File: src/rtl/noc_pkg.sv
// Shared NOC definitions: output-port codes, requester FSM states and the
// XY dimension-order routing function used by every input-port requester.
package noc_pkg;

    localparam logic [2:0] PORT_N    = 3'd0;
    localparam logic [2:0] PORT_S    = 3'd1;
    localparam logic [2:0] PORT_W    = 3'd2;
    localparam logic [2:0] PORT_E    = 3'd3;
    localparam logic [2:0] PORT_L    = 3'd4;
    // Matches no output arbiter comparator, so it never wins a grant.
    localparam logic [2:0] PORT_NONE = 3'd7;

    typedef enum logic [1:0] {
        IDLE = 2'd0,
        REQ  = 2'd1,
        SEND = 2'd2
    } req_state_t;

    // X is resolved first, then Y; coordinates are zero-extended and compared unsigned.
    function automatic logic [2:0] xy_route(input logic [7:0] dest_x,
                                            input logic [7:0] dest_y,
                                            input logic [7:0] own_x,
                                            input logic [7:0] own_y);
        logic [2:0] port;
        if (dest_x > own_x)      port = PORT_E;
        else if (dest_x < own_x) port = PORT_W;
        else if (dest_y > own_y) port = PORT_S;
        else if (dest_y < own_y) port = PORT_N;
        else                     port = PORT_L;
        return port;
    endfunction

endpackage

File: src/rtl/input_port_requester_flit_fifo.sv
// flit_fifo: circular input buffer for single-flit packets. Besides the head
// it exposes the flit behind the head and the occupancy, so the requester can
// route the next packet in the same cycle it pops the current one.
module flit_fifo #(
    parameter int FLIT_W = 16,
    parameter int DEPTH  = 4
) (
    input  logic                       clk,
    input  logic                       rst_n,
    input  logic                       push,
    input  logic                       pop,
    input  logic [FLIT_W-1:0]          din,
    output logic [FLIT_W-1:0]          dout,
    output logic [FLIT_W-1:0]          dout_nxt,
    output logic                       full,
    output logic                       empty,
    output logic [$clog2(DEPTH):0]     count
);

    localparam int AW = $clog2(DEPTH);
    localparam int CW = AW + 1;

    logic [FLIT_W-1:0] mem_q [DEPTH];
    logic [AW-1:0]     wr_ptr_q, rd_ptr_q;
    logic [CW-1:0]     cnt_q, cnt_d;
    logic              push_ok, pop_ok;

    // Overflow/underflow requests are dropped here so callers cannot corrupt state.
    assign push_ok  = push && !full;
    assign pop_ok   = pop && !empty;
    assign full     = (cnt_q == CW'(DEPTH));
    assign empty    = (cnt_q == '0);
    assign count    = cnt_q;
    assign dout     = mem_q[rd_ptr_q];
    assign dout_nxt = mem_q[rd_ptr_q + AW'(1)];

    // Occupancy next-state: a simultaneous push and pop leaves it unchanged.
    always_comb begin
        cnt_d = cnt_q;
        case ({push_ok, pop_ok})
            2'b10:   cnt_d = cnt_q + CW'(1);
            2'b01:   cnt_d = cnt_q - CW'(1);
            default: cnt_d = cnt_q;
        endcase
    end

    // Storage array; contents are don't-care until written, so it is not reset.
    always_ff @(posedge clk) begin
        if (push_ok) mem_q[wr_ptr_q] <= din;
    end

    // Pointers wrap naturally since DEPTH is a power of two.
    always_ff @(posedge clk or negedge rst_n) begin
        if (!rst_n) begin
            wr_ptr_q <= '0;
            rd_ptr_q <= '0;
            cnt_q    <= '0;
        end else begin
            if (push_ok) wr_ptr_q <= wr_ptr_q + AW'(1);
            if (pop_ok)  rd_ptr_q <= rd_ptr_q + AW'(1);
            cnt_q <= cnt_d;
        end
    end

endmodule

File: src/rtl/input_port_requester.sv
// input_port_requester: buffers flits from one router input, requests the
// XY-routed output port from the round-robin arbiters, and forwards the head
// flit to the crossbar for one cycle once granted.
// Optional: define REQ_TIMEOUT_EN to build the starvation wait counter that
// drives starve_o; otherwise starve_o is tied low.
module input_port_requester
    import noc_pkg::*;
#(
    parameter int FLIT_W  = 16,
    parameter int COORD_W = 2,
    parameter int DEPTH   = 4,
    parameter int X_COORD = 0,
    parameter int Y_COORD = 0,
    parameter int TIMEOUT = 15
) (
    input  logic              clk,
    input  logic              reset,
    input  logic              in_valid_i,
    input  logic [FLIT_W-1:0] in_flit_i,
    output logic              in_ready_o,
    output logic [2:0]        nexthop_addr_o,
    input  logic [4:0]        grant_i,
    output logic              out_valid_o,
    output logic [FLIT_W-1:0] out_flit_o,
    output logic              change_order_o,
    output logic              starve_o
);

    localparam int CNTW = $clog2(DEPTH) + 1;

    req_state_t        state_q;
    logic [2:0]        route_q;
    logic              out_valid_q, change_order_q;
    logic [FLIT_W-1:0] out_flit_q;

    logic              fifo_push, fifo_pop, fifo_full, fifo_empty;
    logic [FLIT_W-1:0] head, head_nxt, nxt_flit;
    logic [CNTW-1:0]   fifo_cnt;
    logic [7:0]        grant_ext;
    logic              grant_hit, more_d;
    logic [2:0]        head_route, nxt_route;

    // Ready depends only on registered occupancy; a pop this cycle does not free a slot early.
    assign in_ready_o = !fifo_full;
    assign fifo_push  = in_valid_i && !fifo_full;
    assign fifo_pop   = (state_q == SEND);

    flit_fifo #(.FLIT_W(FLIT_W), .DEPTH(DEPTH)) u_fifo (
        .clk      (clk),
        .rst_n    (reset),
        .push     (fifo_push),
        .pop      (fifo_pop),
        .din      (in_flit_i),
        .dout     (head),
        .dout_nxt (head_nxt),
        .full     (fifo_full),
        .empty    (fifo_empty),
        .count    (fifo_cnt)
    );

    // While sending, the next head is the second entry, or the flit arriving now if only one is left.
    assign nxt_flit = (fifo_cnt > CNTW'(1)) ? head_nxt : in_flit_i;
    assign more_d   = (fifo_cnt > CNTW'(1)) || fifo_push;

    assign head_route = xy_route(8'(head[FLIT_W-1 -: COORD_W]),
                                 8'(head[FLIT_W-COORD_W-1 -: COORD_W]),
                                 8'(X_COORD), 8'(Y_COORD));
    assign nxt_route  = xy_route(8'(nxt_flit[FLIT_W-1 -: COORD_W]),
                                 8'(nxt_flit[FLIT_W-COORD_W-1 -: COORD_W]),
                                 8'(X_COORD), 8'(Y_COORD));

    // Only the grant bit for the port we are requesting counts.
    assign grant_ext = {3'b000, grant_i};
    assign grant_hit = grant_ext[route_q];

    // Request/grant/send handshake with registered outputs.
    always_ff @(posedge clk or negedge reset) begin
        if (!reset) begin
            state_q        <= IDLE;
            route_q        <= PORT_NONE;
            out_valid_q    <= 1'b0;
            out_flit_q     <= '0;
            change_order_q <= 1'b0;
        end else begin
            out_valid_q    <= 1'b0;
            out_flit_q     <= '0;
            change_order_q <= 1'b0;
            case (state_q)
                IDLE: begin
                    if (!fifo_empty) begin
                        state_q <= REQ;
                        route_q <= head_route;
                    end
                end
                REQ: begin
                    if (grant_hit) begin
                        state_q        <= SEND;
                        out_valid_q    <= 1'b1;
                        out_flit_q     <= head;
                        change_order_q <= 1'b1;
                    end
                end
                SEND: begin
                    if (more_d) begin
                        state_q <= REQ;
                        route_q <= nxt_route;
                    end else begin
                        state_q <= IDLE;
                        route_q <= PORT_NONE;
                    end
                end
                default: begin
                    state_q <= IDLE;
                    route_q <= PORT_NONE;
                end
            endcase
        end
    end

    assign nexthop_addr_o = route_q;
    assign out_valid_o    = out_valid_q;
    assign out_flit_o     = out_flit_q;
    assign change_order_o = change_order_q;

    // Low payload bits of the look-ahead flit play no part in routing.
    logic unused_nxt_bits;
    assign unused_nxt_bits = ^nxt_flit[FLIT_W-2*COORD_W-1:0];

`ifdef REQ_TIMEOUT_EN
    localparam int TW = $clog2(TIMEOUT + 1);

    logic [TW-1:0] wait_q;
    logic          starve_q;

    // Saturating REQ wait counter; starvation is sticky until reset.
    always_ff @(posedge clk or negedge reset) begin
        if (!reset) begin
            wait_q   <= '0;
            starve_q <= 1'b0;
        end else if (state_q == SEND) begin
            wait_q <= '0;
        end else if (state_q == REQ && wait_q != TW'(TIMEOUT)) begin
            wait_q <= wait_q + TW'(1);
            if (wait_q == TW'(TIMEOUT - 1)) starve_q <= 1'b1;
        end
    end

    assign starve_o = starve_q;
`else
    logic unused_timeout;
    assign unused_timeout = |32'(TIMEOUT);
    assign starve_o       = 1'b0;
`endif

endmodule

File: config.mk
export PLATFORM = asap7
export DESIGN_NAME = input_port_requester
export DESIGN_NICKNAME = d
export VERILOG_FILES = /design/src/rtl/noc_pkg.sv /design/src/rtl/input_port_requester_flit_fifo.sv /design/src/rtl/input_port_requester.sv
export SDC_FILE = /design/constraint.sdc
export NUM_CORES = 1
export LEC_CHECK = 0
export ABC_AREA = 1
export BUFFER_PORTS_ARGS = -buffer_cell BUFx4_ASAP7_75t_R
export CAP_MARGIN = 20
export CORE_MARGIN = 1
export CORE_UTILIZATION = 50
export CORNER = TC
export CTS_CLUSTER_SIZE = 40
export DETAILED_ROUTE_END_ITERATION = 7
export GPL_ROUTABILITY_DRIVEN = 0
export PLACE_DENSITY = 0.73
export SYNTH_ARGS = -nofsm -noshare
export SYNTH_HDL_FRONTEND = slang
export SYNTH_SLANG_ARGS = --single-unit
File: constraint.sdc
# times in ps, capacitances in fF
create_clock -name clk -period 278 [get_ports clk]
set_input_delay 13.9 -clock clk [delete_from_list [all_inputs] [get_ports clk]]
set_output_delay 13.9 -clock clk [all_outputs]
set_load 10 [all_outputs]
### Word-level counts from Yosys, hierarchy flattened

Memories as Yosys holds them, arrays and structs flattened.
Index checks and enable logic that the tools add are counted.
W data, S select, Z words.

* output and inout port bits: 23
* input bits: 24
* bits in registers: 29
* memories: 1
* word-level logic and storage cells: 58
* bits in writable memories: 64

* reduce and logical (&&, ||, !) cells: 11
* bitwise operators: 1
* add/subtract/negate cells: 4
* muxes and demuxes: 21
* equal/unequal tests: 7
* magnitude comparators: 6

Memory list
* u_fifo.mem_q: words 4, width 16, rd ports 2, clocked after memory_dff 0, write ports 1, RTL line input_port_requester_flit_fifo.sv:23 `logic [FLIT_W-1:0] mem_q [DEPTH];`

Operators by type and width (number)
* $mux W16: 3
* $mux W3: 6
* $pmux W3 S3: 1
* $gt A2 B1 Y1 const B: 4
* $mux W1: 6
* $pmux W2 S3: 1
* $pmux W3 S2: 1
* $add A2 B1 Y2 const B: 2
* $eq A2 B1 Y1 const B: 2
* $eq A2 B2 Y1 const B: 2
* $lt A3 B4 Y1 const B: 1
* $mux W2: 2
* $ne A2 B2 Y1 const B: 2
* $reduce_and A2 Y1: 2
* $add A3 B1 Y3 const B: 1
* $bmux W1 S3: 1
* $eq A3 B3 Y1 const B: 1
* $gt A3 B1 Y1 const B: 1
* $logic_and A1 B1 Y1: 3
* $logic_not A3 Y1: 1
* $sub A3 B1 Y3 const B: 1
* $logic_not A1 Y1: 2
* $logic_not A2 Y1: 1
* $reduce_bool A2 Y1: 1
* other kinds (2): 2

### Depth between registers and ports, before layout

An unclocked memory read counts as a cell.

* word-level depth: 8
* gate-level depth with buffers: 10

### By module

A second synthesis with hierarchy kept.

* cell total of the unflattened synthesis: 612
* area total of the unflattened synthesis: 75.860 um^2

By module, submodules not included
* flit_fifo: area each 57.649 um^2, times used 1, cells an instance 475, seq. area each 21.316 um^2
* input_port_requester: area each 18.210 um^2, times used 1, cells an instance 137, seq. area each 8.340 um^2

### Least setup slack after synthesis

Ideal clock, no wire load.

* path kind: flip-flop to flip-flop
* from: register u_fifo.cnt_q[0] (netlist: u_fifo.count[0])
* to: memory u_fifo.mem_q[0][15]
* arrival: 291.2 ps
* stages on the path, launching flop included: 10
* library setup time: 17.5 ps
* path slack: -30.7 ps
* cell sequence: DFFASRHQNx1 -> NAND2x2 -> INVx3 -> NAND2x2 -> AND2x4 -> INVx2 -> OR3x2 -> BUFx6f -> NAND2x1 -> OA21x2

* cells in the longest elaborated chain, start to end: 6

RTL lines
* start, declared: RTL line input_port_requester_flit_fifo.sv:25 `logic [CW-1:0] cnt_q, cnt_d;`
* start signal, assigned: RTL line input_port_requester_flit_fifo.sv:61 `cnt_q <= cnt_d;`
* $eq A3 B3 Y1 (*): RTL line input_port_requester_flit_fifo.sv:31 `assign full = (cnt_q == CW'(DEPTH));`
* $logic_not A1 Y1 (*)
* net in_ready_o: RTL line input_port_requester.sv:20 `output logic in_ready_o,`
* $logic_and A1 B1 Y1: RTL line input_port_requester.sv:45 `assign fifo_push = in_valid_i && !fifo_full;`
* $logic_and A1 B1 Y1 (*): RTL line input_port_requester_flit_fifo.sv:29 `assign push_ok = push && !full;`
* $mux W1 (*): RTL line input_port_requester_flit_fifo.sv:49 `if (push_ok) mem_q[wr_ptr_q] <= din;`
* $mux W1 (not written as such) (*): RTL line input_port_requester_flit_fifo.sv:49
* end, declared: RTL line input_port_requester_flit_fifo.sv:23

Mark *: on every way through the listed nets, which the timed path passes. The rest lies on a longest branch.

### Final worst setup path

* from: register u_fifo.cnt_q[1] (netlist: u_fifo.count[1])
* to: memory u_fifo.mem_q[0][8]

* cells in the longest elaborated chain, start to end: 6

RTL lines (RTL line)
* $eq A3 B3 Y1 (*): input_port_requester_flit_fifo.sv:31
* $logic_not A1 Y1 (*): input_port_requester_flit_fifo.sv:29, input_port_requester.sv:45
* $logic_and A1 B1 Y1: input_port_requester.sv:45
* $logic_and A1 B1 Y1 (*): input_port_requester_flit_fifo.sv:29
* $mux W1 (*): input_port_requester_flit_fifo.sv:49
* $mux W1 (not written as such) (*): input_port_requester_flit_fifo.sv:49

Every way passes the cells marked *; elsewhere a longest branch is shown, timed or not.

==> summary.md <==
| Metric | Value |
|---|---|
| Outcome | `complete, no violations` |
| # fillers | `662` |
| Compound-Gate Fraction of Synth Area | `a little over a quarter` |
| FP Rows | `41` |
| Async S/R FF share, synth | `31.18%` |
| Core area | `approximately 120 um2` |
| Share of cells above drive strength 1 | `34.47%` |
| Placed cell area | `72.56 um2` |
| Clock Skews | `4.569 ps` |
| Post-synth top area cell | `DFFHQNx1` |
| Grt M4 use | `2.059%` |
| Fin area | `roughly 78 um2` |
| Post-layout net count | `637` |
| Wire per inst | `1.623 um` |
| Die Y-Extent | `13.35 um` |
| Ports | `47` |
| H-Tree Depth | `3` |
| Worst Path Max Fanout | `14` |
| Crit path capture type | `flip-flop` |
| CTS Buffer Depth | `2` |
| Largest family of logic cells by synthesized area | `compound AO/OA/AOI/OAI gates` |
| Period utilisation layout | `97.50%` |
| Starting DRC count in detailed routing | `72` |
| CP Launch Type | `flip-flop` |
| Top_reg_cell synth | `DFFHQNx1` |
| Worst-margin pin slew | `141.6 ps` |
| Area share of fa/ha/maj cells after synthesis | `0%` |
| Final Power | `0.002235 W` |
| Most Crowded Layer GR | `M2` |
| RSZ-0062 raised after global routing | `true` |
| Post-synth top area share | `28.98%` |
| Total leakage power | `61.51 nW` |
| Clock Tree Root | `BUFx4` |
| DRC viols | `0` |
| Worst slack, placed | `4.876 ps` |
| XOR/XNOR share of the synthesized area | `1.743%` |
| Slew Viols, Final | `0` |
| Area growth syn-to-layout | `21.19%` |
| Sequential share of the synthesized area | `46.05%` |
| Ant. Diodes | `0` |
| M2 usage | `19.25%` |
| Routed WL | `between 1000 and 1500 um` |
| Setup TNS | `0 ps` |
| Port buffer count | `45` |
| Starting Density | `51.55%` |
| CTS buffer count | `9` |
| VDD IR-drop max | `approximately 16 mV` |
| Post-synthesis simple-gate area fraction | `about 16%` |
| Clk slew on worst S/H paths | `29 ps` |
| Final ANT Viol Nets | `0` |
| Tot GR Track Use | `under 10%` |
| First-pass GRT wire length | `1877 um` |
| Synth warnings | `1` |
| Mapped Area | `64.40 um2` |
| Largest net degree at the start of global routing | `33` |
| M3 GRT Util | `15.95%` |
| Total gr overflow | `0` |
| Seq cells post-synth | `93` |
| HPWL after detailed placement | `795.2 um` |
| Vias/cell | `6.120` |
| Fmax | `3689 MHz` |
| Post-synth cell types | `35` |
| TritonCTS Sinks | `93` |
| Top cells by area, synth | `DFFHQNx1, DFFASRHQNx1, NOR2x1, AO21x1, OA21x2` |
| Post-synthesis cell count | `492` |
| Via Count | `4284` |
| Worst-Skew Late Latency | `67 ps` |
| WP data required | `between 300 and 400 ps` |
| Clock period minus worst slack | `271.1 ps` |
| Power Density | `28640 nW/um2` |
| Commonest cells after routing, fill and taps aside | `INVx1, NOR2x1, DFFHQNx1, AO21x1, BUFx4` |
| Die width | `approximately 13 um` |
| Setup ws final | `6.948 ps` |
| Classification of the worst setup path | `flip-flop to flip-flop` |
| Slew margin rel. | `roughly 56%` |
| DR pass1 iterations | `3` |
| Fin. Hold Viols | `0` |
| Max Cap Violations | `0` |
| Die area | `178.2 um2` |
| Final core utilization | `62.47%` |
| Syn_area_per_cell | `0.1309 um2` |
| CTS tree | `done` |
| Flop2flop setup slack | `about 6.9 ps` |
| Setup violators final | `0` |
| Hold WC Path Type | `input port to async pin` |
| Vias in the first global route | `4070` |
| Crit path DAT | `327 ps` |
==> logic make-up (layout without fill, tap and decap cells) <==
kind of cell | count (synthesis) | count (layout)
AOI/OAI and AO/OA | 165 | 165
xor gates and xnor gates | 7 | 7
buffers and inverters | 111 | 209
DFF | 93 | 93
other | 2 | 30
and+or+nand+nor | 114 | 114
==> where the power goes <==
part | switching, W | internal, W | leakage, nW | total (W)
registers | 0.000129 | 0.000697 | 19.3 | 0.000826
clock network | 0.000151 | 0.0000744 | 1.93 | 0.000225
logic | 0.000640 | 0.000544 | 40.3 | 0.00118
total | 0.000920 | 0.00132 | 61.5 | 0.00224
==> path summary, 6_finish.rpt <==
check / to / start / cells past startpoint
max: u_fifo.mem_q[0][8] / u_fifo.count[1] / 9
min: u_fifo.wr_ptr_q[1] / reset / 3
max reg2reg: u_fifo.mem_q[0][8] / u_fifo.count[1] / 9
min reg2reg: u_fifo.mem_q[1][0] / u_fifo.mem_q[1][0] / 2
max in group asynchronous: nexthop_addr_o[1] / reset / 3
min in group clk: state_q[0] / grant_i[3] / 5
==> cell type report <==
type / instances / area (um2) / share of cell area, %
multi-input cells: 286 / 28.62 / 36.67
tie cells: 30 / 1.312 / 1.681
clock buffers: 9 / 0.9185 / 1.177
repair buffers: 107 / 10.10 / 12.95
clock inverters: 7 / 1.123 / 1.438
inverters: 86 / 3.922 / 5.025
flip-flops and latches: 93 / 29.66 / 38.00
well taps: 82 / 2.391 / 3.064
==> routing by layer <==
metal	part of all wire (%)	wire, um
M7	0	0
M6	0	0
M5	3.0	34
M4	7.9	90
M3	48	546
M2	41	464
==> flip-flops by register name (all words and copies together), names as in the netlist <==
register         cells
change_order_o       1
nexthop_addr_o       3
out_flit_o          16
state_q              2
u_fifo.count         3
u_fifo.mem_q        64
u_fifo.rd_ptr_q      2
u_fifo.wr_ptr_q      2
==> critical path, cell delays in order (launching register included) <==
cell and delay [ps]:
DFFASRHQNx1 74, NAND2x2 24, INVx3 11, NAND2x2 13, AND2x4 25, INVx3 8, OR3x2 42, BUFx6f 29
NOR2x1 13, AO21x2 17
==> metrics by stage <==
stage,instances,hold slack (ps)
finish,700,0.3932
floorplan,520,-12.77
global placement,642,30.66
CTS,693,2.028
detailed placement,642,31.09
global route,700,1.508
==> synth_stat cells (2+ instances only) <==
| cell | number |
|---|---|
| BUFx3 | 6 |
| NAND2x2 | 2 |
| NAND2x1 | 17 |
| DFFHQNx1 | 64 |
| AND3x1 | 2 |
| AO21x1 | 54 |
| INVx2 | 4 |
| OAI22x1 | 4 |
| XOR2x2 | 6 |
| OR3x2 | 2 |
| AO21x2 | 26 |
| INVx1 | 81 |
| NOR3x1 | 2 |
| DFFASRHQNx1 | 29 |
| BUFx2 | 14 |
| NOR2x1 | 79 |
| OR4x1 | 2 |
| OA21x2 | 40 |
| AOI21x1 | 26 |
| OR3x1 | 2 |
| BUFx6f | 4 |
| OAI21x1 | 13 |
==> what timing repair did <==
| action | in CTS | in global routing |
|---|---|---|
| setup buffers | 0 | 6 |
| setup endpoints to repair | 0 | 20 |
| resized for setup | 0 | 7 |
| endpoints found under the hold margin | 93 | 0 |
| hold buffers | 35 | 0 |
(Power assumes the default switching activity.)
